--- src/rtl/tokens_arb_pkg.sv ---
// Shared types and helpers for the tokens round-robin arbiter.
//   arb_state_e : arbiter FSM state (IDLE = free arbitration, LOCK = burst owner holds the sink)
//   rr_first()  : generic rotating first-one search used by the priority encoder
package tokens_arb_pkg;

    typedef enum logic [0:0] {
        IDLE = 1'b0,
        LOCK = 1'b1
    } arb_state_e;

    // Widest request vector rr_first() can search.
    localparam int unsigned MaxReq = 32;

    // Returns the first set index of req[n-1:0], searching ptr, ptr+1, ... modulo n.
    // Returns 0 when no bit is set; callers qualify with |req.
    function automatic int unsigned rr_first(input logic [MaxReq-1:0] req,
                                             input int unsigned       ptr,
                                             input int unsigned       n);
        int unsigned idx;
        logic        found;
        rr_first = 0;
        found    = 1'b0;
        for (int unsigned k = 0; k < MaxReq; k++) begin
            if (k < n) begin
                idx = ptr + k;
                // ptr < n and k < n, so one subtraction performs the wrap
                if (idx >= n) idx = idx - n;
                if (!found && req[idx]) begin
                    rr_first = idx;
                    found    = 1'b1;
                end
            end
        end
    endfunction

endpackage

--- src/rtl/tokens_rr_pick.sv ---
// Combinational rotating-priority encoder.
//   req     : request vector, one bit per requester
//   ptr     : index holding highest priority this cycle
//   gnt     : first requesting index at or after ptr (wrapping)
//   gnt_vld : at least one request is present
module tokens_rr_pick
    import tokens_arb_pkg::*;
#(
    parameter  int unsigned N  = 4,
    localparam int unsigned IW = $clog2(N)
) (
    input  logic [N-1:0]  req,
    input  logic [IW-1:0] ptr,
    output logic [IW-1:0] gnt,
    output logic          gnt_vld
);

    logic [MaxReq-1:0] req_ext;
    int unsigned       first;

    always_comb begin
        req_ext        = '0;
        req_ext[N-1:0] = req;
        first          = rr_first(req_ext, 32'(ptr), N);
        gnt            = IW'(first);
        gnt_vld        = |req;
    end

endmodule

--- src/rtl/tokens_rr_arb.sv ---
// Round-robin arbiter sharing one valid/ready sink between N requesters, with optional
// burst lock and a registered output stage (1-cycle latency, full throughput).
//   clk, rst_n        : clock, asynchronous active-low reset
//   src_vld/rdy/dat/lst : per-requester stream, requester i data at [i*DW +: DW]
//   dst_vld/rdy/dat/lst : merged output stream (registered)
//   dst_id            : index of the requester that produced the current beat
module tokens_rr_arb
    import tokens_arb_pkg::*;
#(
    parameter  int unsigned N    = 4,
    parameter  int unsigned DW   = 32,
    parameter  int unsigned MAXB = 8,
    localparam int unsigned IW   = $clog2(N)
) (
    input  logic            clk,
    input  logic            rst_n,
    input  logic [N-1:0]    src_vld,
    output logic [N-1:0]    src_rdy,
    input  logic [N*DW-1:0] src_dat,
    input  logic [N-1:0]    src_lst,
    output logic            dst_vld,
    input  logic            dst_rdy,
    output logic [DW-1:0]   dst_dat,
    output logic            dst_lst,
    output logic [IW-1:0]   dst_id
);

    localparam int unsigned CW = $clog2(MAXB) + 1;

    arb_state_e    state_q, state_d;
    logic [IW-1:0] ptr_q, ptr_d;
    logic [IW-1:0] owner_q, owner_d;
    logic [CW-1:0] cnt_q, cnt_d;

    logic          dst_vld_q;
    logic [DW-1:0] dst_dat_q;
    logic          dst_lst_q;
    logic [IW-1:0] dst_id_q;

    logic [IW-1:0] rr_gnt;
    logic          rr_gnt_vld;
    logic [IW-1:0] gnt;
    logic          gnt_vld;
    logic          ld;
    logic          xfer;

    tokens_rr_pick #(
        .N (N)
    ) u_pick (
        .req     (src_vld),
        .ptr     (ptr_q),
        .gnt     (rr_gnt),
        .gnt_vld (rr_gnt_vld)
    );

    // Output register can take a new beat when empty or being drained this cycle.
    assign ld = !dst_vld_q || dst_rdy;

    always_comb begin
        if (state_q == LOCK) begin
            // Owner keeps the sink even while its valid is low.
            gnt     = owner_q;
            gnt_vld = src_vld[owner_q];
        end else begin
            gnt     = rr_gnt;
            gnt_vld = rr_gnt_vld;
        end
    end

    always_comb begin
        src_rdy = '0;
        if (rst_n && ld && gnt_vld) src_rdy[gnt] = 1'b1;
    end

    assign xfer = |(src_vld & src_rdy);

    always_comb begin
        state_d = state_q;
        ptr_d   = ptr_q;
        owner_d = owner_q;
        cnt_d   = cnt_q;
        if (xfer) begin
            unique case (state_q)
                IDLE: begin
                    ptr_d = (gnt == IW'(N - 1)) ? '0 : gnt + 1'b1;
                    if (MAXB > 1 && !src_lst[gnt]) begin
                        state_d = LOCK;
                        owner_d = gnt;
                        cnt_d   = CW'(1);
                    end
                end
                LOCK: begin
                    // ptr already points past the owner, so release hands over fairly.
                    if (src_lst[gnt] || cnt_q == CW'(MAXB - 1)) begin
                        state_d = IDLE;
                        cnt_d   = '0;
                    end else begin
                        cnt_d = cnt_q + 1'b1;
                    end
                end
                default: ;
            endcase
        end
    end

    always_ff @(posedge clk or negedge rst_n) begin
        if (!rst_n) begin
            state_q <= IDLE;
            ptr_q   <= '0;
            owner_q <= '0;
            cnt_q   <= '0;
        end else begin
            state_q <= state_d;
            ptr_q   <= ptr_d;
            owner_q <= owner_d;
            cnt_q   <= cnt_d;
        end
    end

    always_ff @(posedge clk or negedge rst_n) begin
        if (!rst_n) begin
            dst_vld_q <= 1'b0;
            dst_dat_q <= '0;
            dst_lst_q <= 1'b0;
            dst_id_q  <= '0;
        end else if (xfer) begin
            dst_vld_q <= 1'b1;
            dst_dat_q <= src_dat[gnt*DW +: DW];
            dst_lst_q <= src_lst[gnt];
            dst_id_q  <= gnt;
        end else if (dst_rdy) begin
            dst_vld_q <= 1'b0;
        end
    end

    assign dst_vld = dst_vld_q;
    assign dst_dat = dst_dat_q;
    assign dst_lst = dst_lst_q;
    assign dst_id  = dst_id_q;

endmodule
--- config.mk ---
export PLATFORM = asap7
export DESIGN_NAME = tokens_rr_arb
export DESIGN_NICKNAME = d
export VERILOG_FILES = /design/src/rtl/tokens_arb_pkg.sv /design/src/rtl/tokens_rr_pick.sv /design/src/rtl/tokens_rr_arb.sv
export SDC_FILE = /design/constraint.sdc
export NUM_CORES = 1
export LEC_CHECK = 0
export ABC_AREA = 1
export BUFFER_PORTS_ARGS = -buffer_cell BUFx4_ASAP7_75t_R
export CAP_MARGIN = 20
export CORE_UTILIZATION = 46
export CORNER = TC
export DETAILED_ROUTE_END_ITERATION = 10
export HOLD_SLACK_MARGIN = 8.0
export PLACE_DENSITY = 0.91
export SETUP_SLACK_MARGIN = 2.0
export SLEW_MARGIN = 20
export SYNTH_ARGS = -nofsm -noshare
export SYNTH_HDL_FRONTEND = slang
export SYNTH_SLANG_ARGS = --single-unit
export TNS_END_PERCENT = 1
--- constraint.sdc ---
# times in ps, capacitances in fF
create_clock -name clk -period 410 [get_ports clk]
set_clock_uncertainty 15 [all_clocks]
set_input_delay 0 -clock clk [delete_from_list [all_inputs] [get_ports clk]]
set_output_delay 0 -clock clk [all_outputs]
set_load 2 [all_outputs]
==> run metrics, run 1 <==
GRT Total Usage ~14%; area of the die around 170 um2; Synth Register Bits 45; wire per inst about 2.5 um; Data arrival, critical path between 400 and 500 ps; r2r endpoint dst_dat[9]$_DFFE_PN0P_; Fin Hold WS around 1.3 ps; unrepaired setup endpoints after global routing yes; Worst Tran Pin Value roughly 210 ps; most frequent cells in the layout BUFx2 (355), BUFx4 (180), INVx1 (153); crit path kind reg -> reg; DR WL M3 1.45 mm; share of cells above drive strength 1 between 50 and 60%; core box area approximately 120 um2; Layout area overhead 98.3%; Final nets between 1000 and 1500; leak pwr 89.6 nW; Distinct cells, synth 29; max_slew headroom between 30% and 40%; DR iter-0 viols about 150; drt total wl 2.87 mm; CTS Root Cell BUFx4; starting density of the core a little under half; multi-input logic area 29.4 um2; vias in the first global route about 6200; worst reg-to-reg setup slack -19 ps; first-pass GRT wire length between 2 and 3 mm; hold path startpoint src_dat[23]; minimum clock period roughly 430 ps; Post-DP HPWL between 1 and 1.5 mm; Worst Setup End Kind flop; H-tree lvl count 2; dpl cells between 700 and 800; Post-Syn Area 54.6 um2; Syn Area/Cell 0.116 um2; cell area after layout roughly 110 um2; Crit Path Max Fanout 12; Reg clk slew, reported paths about 33 ps; largest net degree at the start of global routing 46; # setup viols final 43; GP Congestion ~0.57; Die H ~13 um; worst vdd ir about 11000 uV; Clk Latency, worst-skew pair slightly below 60 ps; PwrDens 14600 nW/um2; failing checks negative setup slack; PortBufs 178; M2 wire length 722 um; vias per inst about 6.7; Total Power between 1.5 and 2 mW; drt pass-1 iters 4; Hold Path Class in -> reg; Final TNS setup -455 ps; setup ws final -18.9 ps; Final Hold Viols 0; CP Launch Type flop; f_max roughly 2.3 GHz; placed cell area 77.5 um2; vias post-DR a little under 8000; Die Width about 13 um; DR WL M4 469 um; non-filler cells, final around 1200; pre-CTS setup slack -6.12 ps; CTS tree done; Final Cycle Share 105%; commonest non-fill, non-tap cell in the layout BUFx2; FF-to-FF path depth 14; Sinks on Clock Net 45; Hold Path End dst_dat[23]$_DFFE_PN0P_; Clock Path Buffers 2; Routed Antenna Nets 0; MaxCap Viol Count 0; CTS Buf Count 5; R2R Path Start ptr_q[1]$_DFFE_PN0P_; post-synthesis sequential area ratio a little under a third; Hold Path Cell Cnt 6; status finished, violations left; Max Slew Vio Count 0; Syn Inst Count around 470; FF/Latch Area around 17 um2; total grt overflow 0; DRC 0; utilization after layout ~92%; yosys warns 1; Std-Cell Rows 40; antenna cells 0; CP required roughly 430 ps; FILL cells around 260; # IOs 179
-- flip-flops by register name (all words and copies together), names as in the netlist --
register  flops
dst_vld       1
dst_lst       1
owner_q       2
dst_dat      32
ptr_q         2
dst_id        2
cnt_q         4
state_q       1
-- what timing repair did --
action,in CTS,in global routing
setup buffers,15,12
cloned,4,1
hold buffers,160,194
setup endpoints to repair,22,44
pin swaps,9,19
resized for setup,9,25
hold endpoints to repair,86,35
-- synthesized netlist by cell type --
library cell | n | area share (%)
NOR3x1 | 1 | 0.29
AOI21x1 | 17 | 3.6
NAND3x1 | 1 | 0.29
BUFx2 | 16 | 2.1
OAI22x1 | 1 | 0.27
AOI211x1 | 32 | 10
NAND2x1 | 55 | 8.8
AND3x1 | 3 | 0.48
OA211x2 | 32 | 6.8
NOR2x1 | 25 | 4.0
INVx5 | 1 | 0.19
AO22x1 | 32 | 7.7
OA21x2 | 3 | 0.56
NAND2x2 | 2 | 0.53
OR4x1 | 1 | 0.19
OR3x1 | 2 | 0.32
DFFASRHQNx1 | 45 | 31
AO21x1 | 11 | 1.8
BUFx4f | 2 | 0.43
AND2x2 | 5 | 0.80
OAI21x1 | 18 | 3.8
AOI22x1 | 1 | 0.27
TIEHIx1 | 1 | 0.080
XNOR2x2 | 1 | 0.29
BUFx6f | 1 | 0.27
NOR2x2 | 3 | 0.80
INVx1 | 153 | 12
XOR2x2 | 3 | 0.88
BUFx3 | 4 | 0.64
-- worst max path at each step --
stage	end	depth (start not counted)	from
2_1_floorplan	cnt_q[3]$_DFFE_PN0P_	15	ptr_q[0]$_DFFE_PN0P_
3_3_place_gp	dst_dat[29]$_DFFE_PN0P_	12	ptr_q[0]$_DFFE_PN0P_
3_5_place_dp	dst_dat[6]$_DFFE_PN0P_	12	ptr_q[0]$_DFFE_PN0P_
4_1_cts	src_rdy[1]	13	ptr_q[0]$_DFFE_PN0P_
5_1_grt	cnt_q[2]$_DFFE_PN0P_	16	ptr_q[0]$_DFFE_PN0P_
6_report	dst_dat[9]$_DFFE_PN0P_	14	ptr_q[1]$_DFFE_PN0P_
-- power by group --
group | leakage, nW | switching, mW | internal [mW]
Combinational | 80.3 | 0.647 | 0.574
Sequential | 8.24 | 0.0497 | 0.227
Clock | 1.01 | 0.0494 | 0.0326
-- worst max-delay path, stage by stage, from the launching register on --
cell and delay [ps]:
DFFASRHQNx1 86, INVx1 33, AOI21x1 26, NOR2x2 25, BUFx6f 24, NAND2x2 8, OAI21x1 14, NAND2x1 14
OAI21x1 22, BUFx6f 26, BUFx12f 19, BUFx12f 18, NAND2x1 11, OA211x2 37, AOI211x1 22
-- cell families after synthesis --
logic type,after synthesis,share of synthesized area (%)
buffers and inverters,177,15.9
AO/OA/AOI/OAI,147,35.1
AND/OR/NAND/NOR,98,16.5
flip-flops,45,31.2
XOR/XNOR,4,1.17
other,1,0.0801
-- area by class of cell --
cell class                 instances  area share [%]
tap                               80            2.15
inverter                         154            6.29
timing repair buffer             581            46.1
clock inverter                     2           0.148
multi-input combinational        249            27.1
sequential                        45            15.7
tie                               45            1.82
clock buffer                       6           0.633
-- layer usage --
layer | part of all wire [%] | track usage, %
M2 | 25 | 24.7
M5 | 7.8 | 5.29
M3 | 50 | 31.7
M6 | 0 | 0
M7 | 0.14 | 0
M4 | 16 | 5.99
(Power assumes the default switching activity.)
==> run 2, diff against run 1 <==
--- a/config.mk
+++ b/config.mk
@@ -11,8 +11,10 @@
 export CORE_UTILIZATION = 46
 export CORNER = TC
 export DETAILED_ROUTE_END_ITERATION = 10
+export GPL_TIMING_DRIVEN = 1
 export HOLD_SLACK_MARGIN = 8.0
 export PLACE_DENSITY = 0.91
+export RECOVER_POWER = 100
 export SETUP_SLACK_MARGIN = 2.0
 export SLEW_MARGIN = 20
 export SYNTH_ARGS = -nofsm -noshare
==> run 2 against run 1 <==
Compared with the run above: routed wire length hardly changed; cell area hardly changed; largest power group unchanged; the run still ends with negative setup slack unresolved; via count is 0.18% higher; critical path type unchanged.
==> run metrics, run 2 (synthesis results as in run 1) <==
Die Width 12.9 um (unchanged); worst path cell trace INVx1 > AOI21x1 > NOR2x2 > BUFx6f > NAND2x2 > OAI21x1 > NAND2x1 > OAI21x1 > BUFx6f > BUFx12f > BUFx12f > NAND2x1 > OA211x2 > AOI211x1 (unchanged); minimum clock period 429 ps (about the same); core box area 117 um2 (unchanged); worst vdd ir 11300 uV (about the same); unrepaired setup endpoints after global routing yes (unchanged); drt total wl 2.87 mm (about the same); most frequent cells in the layout BUFx2 (356), BUFx4 (180), INVx1 (153) (was BUFx2 (355), BUFx4 (180), INVx1 (153)); largest net degree at the start of global routing 46 (unchanged); Layout area overhead 98.2% (was 98.3%); GR Util M2 24.7% (unchanged); dpl cells 770 (unchanged); Final nets 1220 (unchanged); Top Usage Layer GRT M3 (unchanged); Clk Latency, worst-skew pair 59 ps (about the same); PwrDens 14600 nW/um2 (about the same); CTS Root Cell BUFx4 (unchanged); cell area after layout 108 um2 (about the same); Max Slew Vio Count 0 (unchanged); vias in the first global route 6220 (unchanged); Hold Path Cell Cnt 6 (unchanged); FILL cells 256 (was 255); Final Cycle Share 105% (about the same); Crit Path Max Fanout 12 (unchanged); starting density of the core 46.6% (unchanged); area of the die 166 um2 (unchanged); setup ws final -18.9 ps (about the same); FF-to-FF path depth 14 (unchanged); failing checks negative setup slack (unchanged); GR Layer Usage M3 31.7% (unchanged); H-tree lvl count 2 (unchanged); # IOs 179 (unchanged); slowest CP cell DFFASRHQNx1 (unchanged); CP Launch Type flop (unchanged); non-filler cells, final 1162 (unchanged); worst reg-to-reg setup slack -19 ps (about the same); Worst Tran Pin Value 216 ps (was 213 ps); MaxCap Viol Count 0 (unchanged); Worst Setup End Kind flop (unchanged); share of cells above drive strength 1 60.0% (unchanged); max reg flops 32 (unchanged); placed cell area 77.5 um2 (unchanged); M4 Track Usage GR 5.99% (unchanged); # setup viols final 43 (unchanged); leak pwr 89.5 nW (was 89.6 nW); Hold Path Class in -> reg (unchanged); Clock Path Buffers 2 (unchanged); PortBufs 178 (unchanged); Sinks on Clock Net 45 (unchanged); commonest non-fill, non-tap cell in the layout BUFx2 (unchanged); max_slew headroom 32.4% (was 33.6%); total grt overflow 0 (unchanged); crit path kind reg -> reg (unchanged); vias post-DR 7767 (was 7753); DR iter-0 viols 152 (unchanged); DRC 0 (unchanged); CP required 434 ps (about the same); utilization after layout 92.4% (about the same); CTS tree done (unchanged); vias per inst 6.68 (was 6.67); Reg clk slew, reported paths 33 ps (about the same); delay of the slowest cell on the worst path 86 ps (about the same); Total Power 1.58 mW (about the same); Post-DP HPWL 1.17 mm (unchanged); wire per inst 2.47 um (about the same); antenna cells 0 (unchanged); f_max 2.33 GHz (about the same); GRT Total Usage 13.9% (unchanged); Routed Antenna Nets 0 (unchanged); Data arrival, critical path 453 ps (about the same); CTS Buf Count 5 (unchanged); GP Congestion 0.566 (unchanged); first-pass GRT wire length 2.97 mm (unchanged); drt pass-1 iters 4 (unchanged); Die H 12.9 um (unchanged); Std-Cell Rows 40 (unchanged); status finished, violations left (unchanged); Final Hold Viols 0 (unchanged)
==> run 2: per-stage QoR <==
| step | worst slack (ps) | hold slack (ps) | setup TNS, ps |
|---|---|---|---|
| after floorplan | 9.21 | -36.2 | 0 |
| after global placement | 3.19 | 5.43 | 0 |
| after detailed placement | -6.12 | 5.85 | -88.8 |
| after CTS | -1.42 | -30.9 | -1.42 |
| after global routing | -28.5 | 3.70 | -795 |
| final | -18.9 | 1.28 | -455 |
==> run 2: what timing repair did <==
item / CTS / global route
resized for setup: 9 / 25
pin swaps: 9 / 19
endpoints found under the setup margin: 22 / 44
gates cloned: 4 / 1
endpoints found under the hold margin: 86 / 35
setup buffers: 15 / 12
hold buffers: 160 / 194
==> run 2: worst paths after layout <==
path | from | endpoint
min in group asynchronous | rst_n | dst_dat[5]$_DFFE_PN0P_
max | ptr_q[1]$_DFFE_PN0P_ | dst_dat[9]$_DFFE_PN0P_
min | src_dat[23] | dst_dat[23]$_DFFE_PN0P_
max reg2reg | ptr_q[1]$_DFFE_PN0P_ | dst_dat[9]$_DFFE_PN0P_
max in group asynchronous | rst_n | dst_dat[24]$_DFFE_PN0P_
min reg2reg | cnt_q[3]$_DFFE_PN0P_ | cnt_q[3]$_DFFE_PN0P_
==> run 2: layout make-up <==
class / count / area [um2] / share of cell area (%)
clock buffers: 6 / 0.685 / 0.633
clock inverters: 2 / 0.160 / 0.148
inverters: 154 / 6.81 / 6.29
multi-input cells: 249 / 29.4 / 27.1
flip-flops and latches: 45 / 17.1 / 15.8
well taps: 80 / 2.33 / 2.15
tie cells: 45 / 1.97 / 1.82
repair buffers: 581 / 49.9 / 46.1
==> run 2: where the power goes <==
group          switching [mW]  internal, mW
Clock                  0.0494        0.0326
Combinational           0.647         0.574
Sequential             0.0497         0.227
==> run 2: per-layer routing <==
layer / up-vias / routed length (um)
M1: 2664 / -
M2: 3854 / 722
M3: 1033 / 1450
M4: 212 / 470
M5: 2 / 223
M6: 2 / 0
M7: - / 4
==> run 2: worst max-delay path, delay by kind of cell (launching register included) <==
kind                   cells  cell delay (ps)
buffers and inverters      5              121
AND/OR/NAND/NOR            4               57
flip-flops                 1               86
AO/OA/AOI/OAI              5              122
==> run 3, diff against run 2 <==
==> constraint.sdc (replaced) <==
# times in ps, capacitances in fF
create_clock -name clk -period 410 [get_ports clk]
set_clock_uncertainty 15 [all_clocks]
set_input_delay 41 -clock clk [delete_from_list [all_inputs] [get_ports clk]]
set_output_delay 41 -clock clk [all_outputs]
set_load 2 [all_outputs]
==> run 3 against run 2 <==
Compared with the run above: the run still ends with negative setup slack unresolved; via count down 31%; highest routed layer is now M5; register-to-register slack about the same; critical endpoint is now src_rdy[2]; utilization down 20 points; count of clock-buffer cells in the layout up 1; maximum frequency down 1.9%; sequential power down 3%; cell area down 22%; largest cell class is now multi-input combinational cells; largest power group unchanged.
==> run metrics, run 3 (synthesis results as in run 1) <==
CTS Root Cell BUFx4 (unchanged); Comb pwr share 76.0% (was 77.3%); Flop pwr share 18.7% (was 17.5%); largest net degree at the start of global routing 46 (unchanged); vias in the first global route 5456 (was 6220); Data arrival, critical path 381 ps (was 453 ps); vias post-DR 5357 (was 7767); Most Frequent Cell on Critical Path BUFx6f; CTS Buf Count 5 (unchanged); Hold Path Class in -> reg (unchanged); DRC 0 (unchanged); worst reg-to-reg setup slack -19 ps (about the same); slowest CP cell DFFASRHQNx1 (unchanged); most frequent cells in the layout BUFx4 (179), INVx1 (153), NAND2x1 (49) (was BUFx2 (356), BUFx4 (180), INVx1 (153)); Total Power 1.43 mW (was 1.58 mW); Crit Path Max Fanout 8 (was 12); Clk pwr share 5.3% (was 5.2%); share of cells above drive strength 1 43.6% (was 60.0%); leak pwr 66.8 nW (was 89.5 nW); core box area 117 um2 (unchanged); Final nets 904 (was 1220); non-filler cells, final 846 (was 1162); GP Congestion 0.571 (was 0.566); area of the die 166 um2 (unchanged); R2R Path Start ptr_q[0]$_DFFE_PN0P_ (was ptr_q[1]$_DFFE_PN0P_); unrepaired setup endpoints after global routing yes (unchanged); Hold Path Cell Cnt 4 (was 6); FF-to-FF path depth 18 (was 14); Int Power 0.783 mW (was 0.834 mW); utilization after layout 72.4% (was 92.4%); worst vdd ir 9900 uV (was 11300 uV); H-tree lvl count 2 (unchanged); Reg clk slew, reported paths 27 ps (was 33 ps); crit path kind reg -> out (was reg -> reg); Psw 0.649 mW (was 0.746 mW); sw frac 45.3% (was 47.2%); Die Width 12.9 um (unchanged); starting density of the core 46.6% (unchanged); failing checks negative setup slack (unchanged); # setup viols final 43 (unchanged); delay of the slowest cell on the worst path 64 ps (was 86 ps); CP Launch Type flop (unchanged); GRT Total Usage 11.7% (was 13.9%); placed cell area 77.5 um2 (about the same); worst path cell trace BUFx6f > INVx6 > NAND2x2 > AOI21x1 > NOR2x2 > NAND2x1 > NOR2x1 > OAI21x1 > NOR2x1 > BUFx6f > AND2x4 > BUFx6f (was INVx1 > AOI21x1 > NOR2x2 > BUFx6f > NAND2x2 > OAI21x1 > NAND2x1 > OAI21x1 > BUFx6f > BUFx12f > BUFx12f > NAND2x1 > OA211x2 > AOI211x1); Routed Antenna Nets 0 (unchanged); f_max 2.29 GHz (was 2.33 GHz); Final Cycle Share 107% (was 105%); Post-DP HPWL 1.19 mm (was 1.17 mm); Worst Setup End Kind output port (was flop); CTS tree done (unchanged); Final TNS setup -421 ps (was -455 ps); DR iter-0 viols 121 (was 152); status finished, violations left (unchanged); hold path startpoint src_dat[48] (was src_dat[23]); Worst Tran Pin Value 201 ps (was 216 ps); Clk Latency, worst-skew pair 58 ps (was 59 ps); critical path's top delay family simple AND/OR/NAND/NOR gates (was compound AO/OA/AOI/OAI gates); max_slew headroom 37.2% (was 32.4%); antenna cells 0 (unchanged); Hold Path End dst_dat[16]$_DFFE_PN0P_ (was dst_dat[23]$_DFFE_PN0P_); Final Hold Viols 0 (unchanged); Buf/Inv on CP 4 (was 5); cell area after layout 84.8 um2 (was 108 um2); r2r endpoint cnt_q[3]$_DFFE_PN0P_ (was dst_dat[9]$_DFFE_PN0P_); drt total wl 1.61 mm (was 2.87 mm); Die H 12.9 um (unchanged); Max Slew Vio Count 0 (unchanged); Clock Path Buffers 2 (unchanged); Sinks on Clock Net 45 (unchanged); FILL cells 535 (was 256); Layout area overhead 55.3% (was 98.2%); PortBufs 178 (unchanged); vias per inst 6.33 (was 6.68); dpl cells 773 (was 770); wire per inst 1.90 um (was 2.47 um); setup ws final -27.1 ps (was -18.9 ps); Std-Cell Rows 40 (unchanged); CP required 354 ps (was 434 ps); total grt overflow 0 (unchanged); minimum clock period 437 ps (was 429 ps); first-pass GRT wire length 2.52 mm (was 2.97 mm); drt pass-1 iters 2 (was 4); commonest non-fill, non-tap cell in the layout BUFx4 (was BUFx2); PwrDens 16900 nW/um2 (was 14600 nW/um2); max reg flops 32 (unchanged); MaxCap Viol Count 0 (unchanged); # IOs 179 (unchanged)
==> run 3: how the worst max path moves through the flow <==
stage | startpoint | to | slack, ps | cells past startpoint
6_report | ptr_q[0]$_DFFE_PN0P_ | src_rdy[2] | -27 | 12
5_1_grt | ptr_q[0]$_DFFE_PN0P_ | src_rdy[2] | -36 | 12
4_1_cts | ptr_q[0]$_DFFE_PN0P_ | src_rdy[2] | -17 | 12
3_5_place_dp | ptr_q[0]$_DFFE_PN0P_ | dst_lst$_DFFE_PN0P_ | 3 | 13
3_3_place_gp | ptr_q[0]$_DFFE_PN0P_ | src_rdy[2] | 12 | 12
2_1_floorplan | ptr_q[0]$_DFFE_PN0P_ | cnt_q[3]$_DFFE_PN0P_ | 9 | 15
==> run 3: per-stage QoR <==
stage	setup WS (ps)	hold WS, ps
final	-27.1	9.68
after global routing	-36.2	8.30
after CTS	-17.0	8.31
after detailed placement	3.05	44.1
after global placement	11.7	43.4
after floorplan	9.21	4.84
==> run 3: metal layers <==
metal	vias to the layer above	track usage, %	part of all wire [%]	routed length, um
M1	2032	-	-	-
M2	2778	22.5	30	481
M3	438	25.5	51	821
M4	109	5.05	13	203
M5	0	4.20	6.2	99
M6	0	0	0	0
M7	-	0	0	0
==> run 3: power by group through the flow <==
stage / clock network [mW] / logic, mW / registers (mW)
finish: 0.0762 / 1.09 / 0.268
global route: 0.0803 / 1.13 / 0.271
CTS: 0.0764 / 1.06 / 0.267
detailed placement: 0 / 0.924 / 0.270
global placement: 0 / 0.903 / 0.270
floorplan: 0 / 0.682 / 0.260
==> run 3: worst min-delay path: stages <==
cell and delay, ps:
BUFx4 22, INVx1 7, AO22x1 20, AOI211x1 10
==> run 3: final cells by class <==
| type | count | area [um2] | area share [%] |
|---|---|---|---|
| multi-input combinational | 249 | 29.5 | 34.8 |
| timing repair buffer | 265 | 26.3 | 31.1 |
| sequential | 45 | 17.1 | 20.1 |
| inverter | 154 | 6.81 | 8.03 |
| tap | 80 | 2.33 | 2.75 |
| tie | 45 | 1.97 | 2.32 |
| clock buffer | 7 | 0.758 | 0.894 |
| clock inverter | 1 | 0.0729 | 0.0859 |
==> run 3: what timing repair did <==
| action | 4_1_cts | 5_1_grt |
|---|---|---|
| hold buffers | 34 | 2 |
| setup endpoints to repair | 5 | 45 |
| setup buffers | 25 | 3 |
| gates cloned | 1 | 0 |
| hold endpoints to repair | 33 | 2 |
| pin swaps | 23 | 10 |
| resized for setup | 26 | 9 |
